--- src/rtl/cpu_fetch_ctrl_pkg.sv ---
// Shared fetch-stage constants, FSM state encoding and redirect event codes.
// Latency: n/a (declarations only).
// Backpressure: n/a.
package cpu_fetch_ctrl_pkg;

    // Instruction placed in insn_q whenever a slot is annulled or before the first fetch
    localparam logic [15:0] CPU_NOP_INSN = 16'hE000;

    // Default reset and interrupt entry vectors
    localparam logic [15:0] CPU_RST_VEC  = 16'h0000;
    localparam logic [15:0] CPU_IRQ_VEC  = 16'h0010;

    // Fetch sequencer states (2-bit encoding)
    typedef enum logic [1:0] {
        FETCH_S_BOOT = 2'd0,
        FETCH_S_RUN  = 2'd1,
        FETCH_S_ISR  = 2'd2
    } fetch_state_t;

    // What the stage does on the coming edge, already priority-resolved
    typedef enum logic [2:0] {
        EV_HOLD = 3'd0,
        EV_SEQ  = 3'd1,
        EV_BR   = 3'd2,
        EV_RETI = 3'd3,
        EV_IRQ  = 3'd4
    } fetch_ev_t;

    // True for the events that discard the fetched word and redirect the PC
    function automatic logic is_redirect(input fetch_ev_t ev);
        return (ev == EV_BR) || (ev == EV_RETI) || (ev == EV_IRQ);
    endfunction

endpackage

--- src/rtl/cpu_fetch_redirect.sv ---
// Priority mux picking the stage event (branch > reti > irq > sequential) and next fetch PC.
// Latency: purely combinational.
// Backpressure: with ce low the event is HOLD and the PC is unchanged.
module cpu_fetch_redirect
    import cpu_fetch_ctrl_pkg::*;
#(
    parameter int                ADDR_W  = 16,
    parameter logic [ADDR_W-1:0] IRQ_VEC = ADDR_W'(CPU_IRQ_VEC),
    parameter int                PC_INC  = 1
) (
    input  logic              ce,
    input  fetch_state_t      state,
    input  logic [ADDR_W-1:0] fetch_pc,
    input  logic [ADDR_W-1:0] ret_pc,
    input  logic              br_taken,
    input  logic [ADDR_W-1:0] br_target,
    input  logic              reti,
    input  logic              irq,
    output fetch_ev_t         ev,
    output logic [ADDR_W-1:0] next_pc,
    output logic              annul
);

    // Resolve the single winning event; reti only counts inside an ISR, irq only outside
    always_comb begin
        ev      = EV_HOLD;
        next_pc = fetch_pc;
        annul   = 1'b0;
        if (ce) begin
            if (br_taken) begin
                ev      = EV_BR;
                next_pc = br_target;
            end else if (reti && (state == FETCH_S_ISR)) begin
                ev      = EV_RETI;
                next_pc = ret_pc;
            end else if (irq && (state == FETCH_S_RUN)) begin
                ev      = EV_IRQ;
                next_pc = IRQ_VEC;
            end else begin
                ev      = EV_SEQ;
                next_pc = fetch_pc + ADDR_W'(PC_INC);
            end
            annul = is_redirect(ev);
        end
    end

endmodule

--- src/rtl/cpu_fetch_ctrl.sv ---
// Fetch-stage sequencer: owns fetch PC and insn_q, annuls one slot per branch/irq/reti redirect.
// Latency: one ce from a redirect edge to the first target instruction in insn_q.
// Backpressure: i_stall or !i_imem_rdy drops o_insn_ce and freezes every register.
module cpu_fetch_ctrl
    import cpu_fetch_ctrl_pkg::*;
#(
    parameter int                ADDR_W  = 16,
    parameter int                INSN_W  = 16,
    parameter logic [ADDR_W-1:0] RST_VEC = ADDR_W'(CPU_RST_VEC),
    parameter logic [ADDR_W-1:0] IRQ_VEC = ADDR_W'(CPU_IRQ_VEC),
    parameter int                PC_INC  = 1
) (
    input  logic              i_clk,
    input  logic              i_rst_n,
    input  logic [INSN_W-1:0] i_insn,
    input  logic              i_imem_rdy,
    output logic [ADDR_W-1:0] o_imem_addr,
    input  logic              i_stall,
    input  logic              i_br_taken,
    input  logic [ADDR_W-1:0] i_br_target,
    input  logic              i_irq,
    input  logic              i_reti,
    output logic [INSN_W-1:0] o_insn_q,
    output logic              o_insn_vld,
    output logic [ADDR_W-1:0] o_pc_q,
    output logic              o_insn_ce,
    output logic              o_in_irq,
    output logic [ADDR_W-1:0] o_ret_pc,
    output logic              o_annul
);

    localparam logic [INSN_W-1:0] NOP = INSN_W'(CPU_NOP_INSN);

    fetch_state_t      state;
    fetch_state_t      state_nxt;
    fetch_ev_t         ev;
    logic              ce;
    logic              redir_annul;
    logic [ADDR_W-1:0] next_pc;

    logic [ADDR_W-1:0] fetch_pc;
    logic [INSN_W-1:0] insn_q;
    logic              insn_vld;
    logic [ADDR_W-1:0] pc_q;
    logic [ADDR_W-1:0] ret_pc;
    logic              annul_q;

    assign ce = (state != FETCH_S_BOOT) & i_imem_rdy & ~i_stall;

    cpu_fetch_redirect #(
        .ADDR_W  (ADDR_W),
        .IRQ_VEC (IRQ_VEC),
        .PC_INC  (PC_INC)
    ) u_redirect (
        .ce        (ce),
        .state     (state),
        .fetch_pc  (fetch_pc),
        .ret_pc    (ret_pc),
        .br_taken  (i_br_taken),
        .br_target (i_br_target),
        .reti      (i_reti),
        .irq       (i_irq),
        .ev        (ev),
        .next_pc   (next_pc),
        .annul     (redir_annul)
    );

    // State register
    always_ff @(posedge i_clk or negedge i_rst_n) begin
        if (!i_rst_n) begin
            state <= FETCH_S_BOOT;
        end else begin
            state <= state_nxt;
        end
    end

    // Next state: boot lasts one cycle; irq enters the ISR, reti leaves it; a branch keeps the state
    always_comb begin
        state_nxt = state;
        unique case (state)
            FETCH_S_BOOT: state_nxt = FETCH_S_RUN;
            FETCH_S_RUN:  if (ev == EV_IRQ)  state_nxt = FETCH_S_ISR;
            FETCH_S_ISR:  if (ev == EV_RETI) state_nxt = FETCH_S_RUN;
            default:      state_nxt = FETCH_S_BOOT;
        endcase
    end

    // Fetch/issue registers: advance, annul or hold according to the resolved event
    always_ff @(posedge i_clk or negedge i_rst_n) begin
        if (!i_rst_n) begin
            fetch_pc <= RST_VEC;
            insn_q   <= NOP;
            insn_vld <= 1'b0;
            pc_q     <= '0;
            ret_pc   <= '0;
            annul_q  <= 1'b0;
        end else begin
            annul_q  <= redir_annul;
            fetch_pc <= next_pc;
            case (ev)
                EV_SEQ: begin
                    insn_q   <= i_insn;
                    insn_vld <= 1'b1;
                    pc_q     <= fetch_pc;
                end
                EV_BR, EV_RETI, EV_IRQ: begin
                    // the word at fetch_pc is dropped; pc_q still names it
                    insn_q   <= NOP;
                    insn_vld <= 1'b0;
                    pc_q     <= fetch_pc;
                end
                default: ;
            endcase
            // the discarded word is re-fetched on return
            if (ev == EV_IRQ) begin
                ret_pc <= fetch_pc;
            end
        end
    end

    assign o_imem_addr = fetch_pc;
    assign o_insn_q    = insn_q;
    assign o_insn_vld  = insn_vld;
    assign o_pc_q      = pc_q;
    assign o_insn_ce   = ce;
    assign o_in_irq    = (state == FETCH_S_ISR);
    assign o_ret_pc    = ret_pc;
    assign o_annul     = annul_q;

endmodule

--- config.mk ---
export PLATFORM = asap7
export DESIGN_NAME = cpu_fetch_ctrl
export DESIGN_NICKNAME = d
export VERILOG_FILES = /design/src/rtl/cpu_fetch_ctrl_pkg.sv /design/src/rtl/cpu_fetch_redirect.sv /design/src/rtl/cpu_fetch_ctrl.sv
export SDC_FILE = /design/constraint.sdc
export NUM_CORES = 1
export LEC_CHECK = 0
export ABC_CLOCK_PERIOD_IN_PS = 425
export BUFFER_PORTS_ARGS = -buffer_cell BUFx2_ASAP7_75t_R
export CORE_MARGIN = 1.2
export CORE_UTILIZATION = 50
export CORNER = TC
export DETAILED_ROUTE_END_ITERATION = 8
export PLACE_DENSITY = 0.75
export SETUP_SLACK_MARGIN = 30.0
export SYNTH_ARGS = -nofsm -noshare
export SYNTH_HDL_FRONTEND = slang
export SYNTH_SLANG_ARGS = --single-unit
--- constraint.sdc ---
# times in ps, capacitances in fF
create_clock -name i_clk -period 425 [get_ports i_clk]
set_clock_uncertainty 20 [all_clocks]
set_input_delay 85 -clock i_clk [delete_from_list [all_inputs] [get_ports i_clk]]
set_output_delay 85 -clock i_clk [all_outputs]
set_load 10 [all_outputs]
; ---- Yosys cells after proc, flatten, opt, wreduce, memory -nomap -nowiden
; Cells that the tools add are included.
[totals]
register_bits = 68
output_inout_bits = 68
elab_cells = 46
[classes]
n_addsub = 1
eq_ne = 11
mux = 14
bitwise_logic = 3
reduce_logical = 10
[ops]
columns = cell, count
row1 = $mux 16, 3
row2 = $pmux 16 s2, 1
row3 = $add 16x1->16 const B, 1
row4 = $mux 3, 5
row5 = $eq 3x2->1 const B, 4
row6 = $eq 3x3->1 const B, 2
row7 = $pmux 2 s3, 1
row8 = $mux 2, 2
row9 = $reduce_bool 2->1, 2
row10 = $reduce_or 4->1, 1
row11 = $eq 3x1->1 const B, 1
row12 = $reduce_or 3->1, 1
row13 = $and 1x1->1, 2
row14 = $eq 2x1->1 const B, 1
row15 = $eq 2x2->1 const B, 1
row16 = $logic_and 1x1->1, 2
row17 = $logic_not 2->1, 1
row18 = $logic_or 1x1->1, 2
row19 = $ne 2x1->1 const B, 1
row20 = $ne 2x2->1 const B, 1
row21 = $pmux 1 s2, 1
row22 = $reduce_and 2->1, 1
row23 = $mux 1, 1
row24 = $not 1->1, 1

; ---- Logic depth before layout (Yosys ltp)
; Gate-level depths: netlist of the first run.
[depth]
depth_word = 10
ltp_mapped = 7
ltp_nobuf = 6

; ---- Modules after synthesis
; A second synthesis of the first run with hierarchy kept.
[hier_totals]
hier_cells = 411
area_unflattened_um2 = 56.556
[modules_own_cells]
columns = mod, n_inst, cells_each, area_each_um2, seq_area_each_um2
row1 = cpu_fetch_ctrl, 1, 277, 42.632, 25.777
row2 = cpu_fetch_redirect, 1, 134, 13.924, 0.000

; ---- Worst setup path after synthesis of the first run
; OpenSTA, ideal clock, no wires.
[synth_path]
path_kind = flip-flop to output port
from = register state[1]
to = output port o_insn_ce
t_arrival_ps = 249.7
required_ps = 320.0
slack_ps = 70.3
path_stages_with_launch = 6
path_cell_list = DFFASRHQNx1 > NAND2x1 > NAND3x1 > INVx1 > BUFx2 > BUFx2
[synth_between]
elab_chain_cells = 3
[synth_lines]
columns = item, line_no
row1 = start: declaration, cpu_fetch_ctrl.sv:34  ; fetch_state_t state;
row2 = start signal: assignment, cpu_fetch_ctrl.sv:73  ; state <= state_nxt;
row3 = $reduce_bool 2->1, cpu_fetch_ctrl.sv:48  ; assign ce = (state != FETCH_S_BOOT) & i_imem_rdy & ~i_stall;
row4 = $and 1x1->1 (2 in series), cpu_fetch_ctrl.sv:48
row5 = end: declaration, cpu_fetch_ctrl.sv:26  ; output logic o_insn_ce,
; No other way between the ends.

; ---- Worst setup path after layout of the first run
[layout_path]
from = register state[1]
to = output port o_in_irq
[layout_between]
elab_chain_cells = 1
[layout_lines]
columns = item, line_no
row1 = $eq 2x2->1, cpu_fetch_ctrl.sv:126  ; assign o_in_irq = (state == FETCH_S_ISR);
row2 = end: declaration, cpu_fetch_ctrl.sv:27  ; output logic o_in_irq,
; No other way between the ends.

==> impl_metrics.yaml, run 1 <==
outcome:
  status: "complete, no violations"
routing:
  drt_wl_total_um: 1186
  dr.first_iter.drc_count: 118
  drc: 0
  drtPass1Iterations: 4
  final_antenna_net_count: 0
  wl_per_cell_um: 1.898
  vias: 4187
  avgViaCountPerCell: 6.699
clock_tree:
  clk_latency_ps: 64
  cts_sinks: 68
  h-tree-depth: 3
  cts_tree: "done"
  postCtsSetupBuffers: 0
  hold_buffers: 0
  clockBufferDepth: 2
  path_clk_slew_ps: 33
  root_buffer: "BUFx2"
  cts_resized: 0
  numCtsBuffers: 9
timing:
  finalCritPeriodShare_pct: 84.33
  finalCriticalPeriod_ps: 358.4
  tightestPinTransition_ps: 198.1
  finalHoldViolCount: 0
  relSlewSlack_pct: 38.10
  finalMaxSlewViolations: 0
  max_freq_mhz: 2790
  finalWorstSetupSlack_ps: 66.58
  setup_tns_ps: 0
  rsz0062_at_grt: "false"
  setup_viol_count_final: 0
global_routing:
  grt_start_max_net_pins: 43
  grt_pass1_wl_um: 1882
  track_usage_pct: 9.011
  busiest_layer: "M2"
  grt_use_m4_pct: 2.907
  grt_util_m3_pct: 16.41
  grtUsagem2_pct: 21.16
  grt_overflow: 0
  grt_pass1_vias: 3835
worst_setup_path:
  critPathCaptureType: "primary output"
  cp_max_fo: 6
  crit_arrival_ps: 253
  crit_path_start_kind: "register"
  criticalPathCategory: "reg2out"
  cp_data_required_time_ps: 320
pwr:
  clkPwrFrac_pct: 14.5
  p_sw_uw: 360.8
  switching_share_pct: 48.80
  powerDensity_nw_per_um2: 11290
  p_leak_nw: 42.99
  power.share.sequential_pct: 35.4
  p_comb_share_pct: 50.2
  power.internal_uw: 378.5
  vdd_ir_drop_max_mv: 4.838
final_layout:
  area_growth_pct: 24.22
  antenna_cells: 0
  fin_nets: 585
  fin_area_um2: 65.51
  fill_cells: 625
  regArea_um2: 25.78
  multi_input_area_um2: 21.26
  fin_cells: 625
  drive_above_1_share_pct: 36.12
synthesis:
  synth_top_area_share_pct: 48.88
  synth.largest_area_cell: "DFFASRHQNx1"
  synthFlopType: "DFFASRHQNx1"
  ys_types: 35
  synth_seq_cells: 68
  synth_cells: 380
  synthTopCellsByCount: "INVx1, DFFASRHQNx1, OA21x2"
  ys_seq_area_share_pct: 48.88
  yosysMostFrequentCell: "INVx1"
  synthTopCellsByArea: "DFFASRHQNx1, OA21x2, INVx1"
  netlist_area_um2: 52.74
  synthArstFlopShare_pct: 100.0
  yosysWarningCount: 1
  syn-mean-instance-area_um2: 0.1388
die:
  start_util_pct: 51.72
  dieWidth_um: 12.67
  die_area_um2: 160.5
  core_area_um2: 102.0
  fp-row-count: 37
  fp.dieH_um: 12.67
  io_pins: 107
hold_path:
  hold_path_class: "in2reg"
placement:
  dpl.cell_count: 609
  place_area_um2: 64.21
  io_buffers: 106
  post-place-ws_ps: 85.16
  dp.final_hpwl_um: 883
  gp_congestion: 0.5941
job:
  cap_violations: 0
==> final cells by class <==
cell class	instances	area share [%]
Multi-Input combinational cell	205	32.45
Tap cell	74	3.294
Clock buffer	15	1.870
Inverter	79	5.297
Tie cell	68	4.540
Clock inverter	1	0.1113
Timing Repair Buffer	115	13.09
Sequential cell	68	39.35
==> placed cells by master (no fill, tap or decap), types with 2 or more instances in the layout <==
cell type      n
OR5x1          2
OR4x1          6
INVx1         78
AND3x1         9
BUFx2        120
OA21x2        40
NOR3x1         4
OR3x1         12
OR2x2          3
AO221x1        8
DFFASRHQNx1   68
AOI22x1        5
AO32x1        17
AOI21x1        4
NAND2x1       37
OA211x2        5
OA22x2         2
NOR2x1         8
AO21x1        16
BUFx3          8
AND2x2        10
AND4x1         5
XNOR2x2        2
TIEHIx1       68
==> layer usage <==
layer	vias up	routed length, um
M3	308	546
M4	77	131
M5	0	66
M2	2270	441
M1	1532	-
M7	-	0
M6	0	0
==> path summary, 6_finish.rpt <==
kind	end	from	cells after the start	slack, ps
max reg2reg	o_imem_addr[12]$_DFFE_PN0P_	o_imem_addr[3]$_DFFE_PN0P_	5	79
min in group asynchronous	o_ret_pc[1]$_DFFE_PN0P_	i_rst_n	1	30
min	o_insn_q[13]$_DFFE_PN1P_	i_insn[13]	3	15
max	o_in_irq	state[1]$_DFFE_PN0P_	3	67
min reg2reg	o_insn_q[13]$_DFFE_PN1P_	o_insn_q[13]$_DFFE_PN1P_	1	36
max in group asynchronous	o_pc_q[5]$_DFFE_PN0P_	i_rst_n	2	250
==> kinds of logic (layout without fill, tap and decap cells) <==
logic type | count (synthesis) | in the layout | synth area share, %
other | 1 | 68 | 0.08294
AO/OA/AOI/OAI | 102 | 102 | 21.65
XOR/XNOR | 2 | 2 | 0.6082
buffers and inverters | 106 | 210 | 10.73
AND/OR/NAND/NOR | 101 | 101 | 18.05
flip-flops | 68 | 68 | 48.88
==> state kept, by name, summed over array words and instances (netlist names) <==
| signal | cells |
|---|---|
| o_insn_q | 16 |
| o_imem_addr | 16 |
| o_ret_pc | 16 |
| state | 2 |
| o_pc_q | 16 |
| o_insn_vld | 1 |
| o_annul | 1 |
==> critical path: stages, from the launching register on <==
cell and delay (ps):
DFFASRHQNx1 85, INVx1 33, AND2x2 31, BUFx2 40
==> per-stage QoR <==
stage / hold WS, ps / power (mW) / util, %
finish: 14.98 / 0.7393 / 64.25
global route: 8.378 / 0.7622 / 64.25
floorplan: 35.19 / 0.5634 / -
global placement: 36.29 / 0.6368 / 62.98
detailed placement: 37.50 / 0.6394 / 62.98
CTS: 12.76 / 0.7427 / 64.25
==> power by group through the flow <==
| stage | Clock, mW | Sequential (mW) | Combinational [mW] |
|---|---|---|---|
| after floorplan | 0 | 0.256 | 0.308 |
| after global placement | 0 | 0.266 | 0.371 |
| after detailed placement | 0 | 0.267 | 0.372 |
| after CTS | 0.108 | 0.261 | 0.373 |
| after global routing | 0.114 | 0.264 | 0.384 |
| final | 0.107 | 0.262 | 0.371 |
Note: power is estimated with default switching activity, not from simulation.
==> run 2, diff against run 1 <==
Settings changed: ABC_AREA from default to 1, ABC_CLOCK_PERIOD_IN_PS 425 to 310, CORE_UTILIZATION 50 to 49, PLACE_DENSITY 0.75 to 0.76.
Clock period 425 ps to 310 ps, I/O delays scaled along.
==> run 2 against run 1 <==
  * Synthesized cell count up 6.1%
  * Total power up 120%
  * First-iteration DRC count down 13%
  * Wire length up 12%
==> impl_metrics.yaml, run 2 <==
clock_tree:
  cts_tree: "done"
  path_clk_slew_ps: 33
  h-tree-depth: 3
  numCtsBuffers: 9
  root_buffer: "BUFx2"
  clk_latency_ps: 63
  cts_sinks: 68
  clockBufferDepth: 2
worst_setup_path:
  crit_start: "state[0]$_DFFE_PN0P_"
  criticalPathCategory: "reg2out"
  crit_path_start_kind: "register"
  critPathMaxStageDelay_ps: 75
  r2r_cells: 10
  cp_max_fo: 3
  crit_arrival_ps: 217
  cp_data_required_time_ps: 228
  rrSetupSlack_ps: 14
  r2r-end: "o_imem_addr[10]$_DFFE_PN0P_"
  crit_path_top_delay_cell: "DFFASRHQNx1"
  cp_cell_sequence: "BUFx3 > INVx3 > NOR2x2 > BUFx6f"
  critPathCaptureType: "primary output"
  worstSetupEndpoint: "o_in_irq"
  r2r-start: "state[0]$_DFFE_PN0P_"
placement:
  place_area_um2: 67.91
  io_buffers: 106
  gp_congestion: 0.5683
  dp.final_hpwl_um: 915.5
  post-place-ws_ps: -1.553
synthesis:
  yosysMostFrequentCell: "INVx1"
  ys_seq_area_share_pct: 46.75
  yosysWarningCount: 1
  syn-mean-instance-area_um2: 0.1368
  synth_seq_cells: 68
  synth_top_area_share_pct: 46.75
  synthTopCellsByCount: "INVx1, DFFASRHQNx1, NOR2x1"
  netlist_area_um2: 55.14
  synthArstFlopShare_pct: 100.0
  synthTopCellsByArea: "DFFASRHQNx1, NOR2x1, AO21x1"
  ys_types: 25
  synthFlopType: "DFFASRHQNx1"
  synth.largest_area_cell: "DFFASRHQNx1"
  synth_cells: 403
timing:
  relSlewSlack_pct: 67.62
  finalWorstSetupSlack_ps: 11.04
  setup_viol_count_final: 0
  finalHoldViolCount: 0
  rsz0062_at_grt: "true"
  whs_ps: 8.259
  finalCriticalPeriod_ps: 299.0
  tightestPinTransition_ps: 103.6
  setup_tns_ps: 0
  max_freq_mhz: 3345
  finalCritPeriodShare_pct: 96.44
  finalMaxSlewViolations: 0
routing:
  final_antenna_net_count: 0
  wl_m2_um: 418
  drc: 0
  vias: 4593
  wl_m3_um: 660
  drt_wl_total_um: 1326
  avgViaCountPerCell: 6.283
  wl_per_cell_um: 1.814
  dr.first_iter.drc_count: 103
  m4_length_um: 197
  drtPass1Iterations: 4
final_layout:
  fin_nets: 689
  layout_commonest_cell: "BUFx2"
  utilization_pct: 71.43
  area_growth_pct: 39.95
  antenna_cells: 0
  multi_input_area_um2: 24.71
  final_cell_mix: "BUFx2, DFFASRHQNx1, TIEHIx1, INVx1, NOR2x1"
  fin_area_um2: 77.17
  regArea_um2: 25.78
  fill_cells: 579
  drive_above_1_share_pct: 39.39
global_routing:
  grt_pass1_wl_um: 1994
  grt_overflow: 0
  grt_start_max_net_pins: 46
  track_usage_pct: 9.266
  grt_pass1_vias: 4192
job:
  cap_violations: 0
hold_path:
  hold_path_class: "in2reg"
die:
  dieWidth_um: 13.01
  core_area_um2: 108.0
  die_area_um2: 169.2
  io_pins: 107
  fp.dieH_um: 13.01
  start_util_pct: 51.04
  fp-row-count: 38
outcome:
  status: "complete, no violations"
pwr:
  powerDensity_nw_per_um2: 21190
  vdd_ir_drop_max_mv: 11.24
  p_leak_nw: 55.86
run 2: changes by cell type after synthesis, sizes merged, moves of 7 or more:
cell    delta
OAI21     +14
OR4        -7
OR3       -13
AO21      +31
OA21      -37
NOR2      +53
AOI21     +12
AO221      -8
AND3      +13
AOI221     +7
NAND2     -10
run 2: repair_timing:
action	CTS	global route
gates cloned	0	2
setup buffers	24	10
endpoints found under the hold margin	42	3
setup endpoints to repair	48	53
pin swaps	4	4
hold buffers	29	3
gates resized for setup	38	39
run 2: cell type report:
type	instances	share of cell area [%]
clock buffers	15	1.587
well taps	76	2.872
tie cells	68	3.854
repair buffers	190	21.05
multi-input cells	231	32.02
clock inverters	1	0.09446
inverters	82	5.120
flip-flops and latches	68	33.40
run 2: per-layer routing:
metal	part of all wire (%)	global-route usage, %
M7	0	0
M6	0	0
M5	3.8	3.265
M4	15	4.218
M3	50	18.94
M2	32	19.03
run 2: where the power goes:
part | internal (mW) | total, mW | switching [mW]
clock network | 0.0593 | 0.146 | 0.0865
registers | 0.375 | 0.418 | 0.0430
logic | 0.350 | 1.07 | 0.721
run 2: kinds of logic (layout without fill, tap and decap cells):
kind of cell,after synthesis,count (layout),share of synthesized area [%]
AO/OA/AOI/OAI,109,109,21.97
XOR/XNOR,5,5,1.454
buffers and inverters,104,288,9.942
flip-flops,68,68,46.75
other,1,68,0.07932
AND/OR/NAND/NOR,116,117,19.80
run 2: worst min path at each step:
stage                                   from                     endpoint  slack [ps]  cells after the start
finish                                i_reti         state[1]$_DFFE_PN0P_           8                      3
global route                          i_reti         state[1]$_DFFE_PN0P_           4                      3
CTS                          i_br_target[15]  o_imem_addr[15]$_DFFE_PN0P_         0.2                      3
detailed placement  o_insn_q[14]$_DFFE_PN1P_     o_insn_q[14]$_DFFE_PN1P_          38                      1
global placement    o_insn_q[15]$_DFFE_PN1P_     o_insn_q[15]$_DFFE_PN1P_          38                      1
floorplan                            i_rst_n     o_insn_q[13]$_DFFE_PN1P_          15                      0
run 2: critical path: cells and delay by family, from the launching register on:
| kind | cells | cell delay [ps] |
|---|---|---|
| AND/OR/NAND/NOR | 1 | 13 |
| flip-flops | 1 | 75 |
| buffers and inverters | 3 | 64 |
run 2: metrics by stage:
| stage | power, mW | cells |
|---|---|---|
| 4_1_cts | 1.586 | 716 |
| 3_3_place_gp | 1.356 | 647 |
| 6_report | 1.635 | 731 |
| 3_5_place_dp | 1.362 | 647 |
| 2_1_floorplan | 1.184 | 470 |
| 5_1_grt | 1.685 | 731 |
==> run 3, diff against run 2 <==
Settings changed: SETUP_SLACK_MARGIN 30.0 to 20.0.
==> run 3 against run 2 <==
  * Maximum frequency is 2.3% higher
  * Count of clock-buffer cells in the layout is 1 lower
  * Highest routed layer unchanged
  * Register-to-register slack improved by 5 ps
  * Largest cell class unchanged
  * Combinational power about the same
  * Core utilization decreased by 1.5 points
  * Cell count fell by 0.41%
==> impl_metrics.yaml, run 3 (synthesis gave the netlist of run 2 again) <==
final_layout:
  utilization_pct: 69.95
  area_growth_pct: 37.04
  fin_cells: 728
  drive_above_1_share_pct: 36.66
  fill_cells: 562
  antenna_cells: 0
  final_cell_mix: "BUFx2, INVx1, DFFASRHQNx1, TIEHIx1, NOR2x1"
  fin_nets: 686
  layout_commonest_cell: "BUFx2"
  fin_area_um2: 75.57
worst_setup_path:
  r2r_cells: 8
  cp_data_required_time_ps: 228
  cp_max_fo: 4
  critPathCaptureType: "primary output"
  crit_arrival_ps: 210
  r2r-start: "state[0]$_DFFE_PN0P_"
  crit_path_start_kind: "register"
  criticalPathCategory: "reg2out"
  crit_start: "state[0]$_DFFE_PN0P_"
  rrSetupSlack_ps: 18
  r2r-end: "o_ret_pc[15]$_DFFE_PN0P_"
die:
  fp.dieH_um: 13.01
  die_area_um2: 169.2
  dieWidth_um: 13.01
  start_util_pct: 51.04
  core_area_um2: 108.0
  fp-row-count: 38
  io_pins: 107
placement:
  place_area_um2: 68.31
  io_buffers: 106
  gp_congestion: 0.5847
  dp.final_hpwl_um: 979
  dpl.cell_count: 651
clock_tree:
  root_buffer: "BUFx2"
  numCtsBuffers: 9
  h-tree-depth: 3
  clk_latency_ps: 64
  cts_sinks: 68
  cts_tree: "done"
  clockBufferDepth: 2
  path_clk_slew_ps: 35
routing:
  vias: 4494
  drt_wl_total_um: 1315
  drc: 0
  avgViaCountPerCell: 6.173
  final_antenna_net_count: 0
  dr.first_iter.drc_count: 97
  wl_per_cell_um: 1.806
  drtPass1Iterations: 4
job:
  cap_violations: 0
outcome:
  status: "complete, no violations"
global_routing:
  grt_pass1_vias: 4180
  grt_overflow: 0
  grt_start_max_net_pins: 33
  track_usage_pct: 9.635
  grt_pass1_wl_um: 2062
timing:
  finalCritPeriodShare_pct: 94.26
  finalHoldViolCount: 0
  finalCriticalPeriod_ps: 292.2
  relSlewSlack_pct: 70.72
  max_freq_mhz: 3422
  rsz0062_at_grt: "true"
  finalMaxSlewViolations: 0
  tightestPinTransition_ps: 93.71
  setup_viol_count_final: 0
  setup_tns_ps: 0
pwr:
  p_total_mw: 1.629
  vdd_ir_drop_max_mv: 12.53
  p_leak_nw: 53.02
  powerDensity_nw_per_um2: 21550
hold_path:
  holdPathEnd: "o_insn_q[14]$_DFFE_PN1P_"
  worstHoldStart: "i_insn[14]"
  holdPathStages: 4
  hold_path_class: "in2reg"
-- run 3: changes by cell type in the layout (fill, tap and decap cells not counted), moves of 2 or more --
| cell | before | now |
|---|---|---|
| BUFx4f | 9 | 0 |
| INVx1 | 65 | 73 |
| INVx2 | 11 | 6 |
| BUFx2 | 134 | 138 |
| NAND2x1 | 18 | 22 |
| NAND2x2 | 9 | 5 |
| BUFx12f | 3 | 0 |
| NOR2x2 | 9 | 6 |
| BUFx8 | 0 | 2 |
| NOR2x1 | 53 | 55 |
-- run 3: layout make-up --
class	count	area, um2	share of cell area, %
Clock buffer	14	1.487	1.968
Inverter	82	3.762	4.978
Tie cell	68	2.974	3.936
Multi-Input combinational cell	230	23.97	31.72
Sequential cell	68	25.78	34.11
Tap cell	76	2.216	2.933
Clock inverter	2	0.1604	0.2122
Timing Repair Buffer	188	15.22	20.14
-- run 3: critical path: stages, from the launching register on --
cell and delay [ps]:
DFFASRHQNx1 69, NAND2x1 28, AND2x4 26, BUFx6f 22
-- run 3: per-layer routing --
| layer | track usage, % | routed length (um) | share of wire (%) | vias to the layer above |
|---|---|---|---|---|
| M7 | 0 | 0 | 0 | - |
| M6 | 0 | 0 | 0 | 0 |
| M5 | 2.896 | 49 | 3.7 | 0 |
| M4 | 3.885 | 172 | 13 | 57 |
| M3 | 19.14 | 637 | 48 | 330 |
| M2 | 21.40 | 456 | 35 | 2400 |
| M1 | - | - | - | 1707 |
-- run 3: power by group --
group | switching, mW | internal (mW)
Sequential | 0.0403 | 0.375
Combinational | 0.710 | 0.328
Clock | 0.0912 | 0.0832
Total | 0.842 | 0.787
-- run 3: how the worst max path moves through the flow --
stage | to | slack [ps]
2_1_floorplan | o_imem_addr[3]$_DFFE_PN0P_ | 18
3_3_place_gp | state[0]$_DFFE_PN0P_ | 29
3_5_place_dp | state[0]$_DFFE_PN0P_ | 22
4_1_cts | o_insn_ce | 10
5_1_grt | o_insn_ce | 9
6_report | o_insn_ce | 18
-- run 3: timing repair --
action / 4_1_cts / 5_1_grt
endpoints found under the setup margin: 23 / 22
pin swaps: 0 / 1
hold endpoints to repair: 45 / 1
gates resized for setup: 19 / 13
setup buffers: 17 / 11
hold buffers: 32 / 1
-- run 3: stage by stage --
| step | hold slack, ps | worst slack [ps] |
|---|---|---|
| finish | 6.807 | 17.79 |
| global route | 2.187 | 9.198 |
| CTS | 0.6216 | 9.839 |
| detailed placement | 39.24 | 22.30 |
| global placement | 38.28 | 28.75 |
| floorplan | 15.33 | 17.77 |
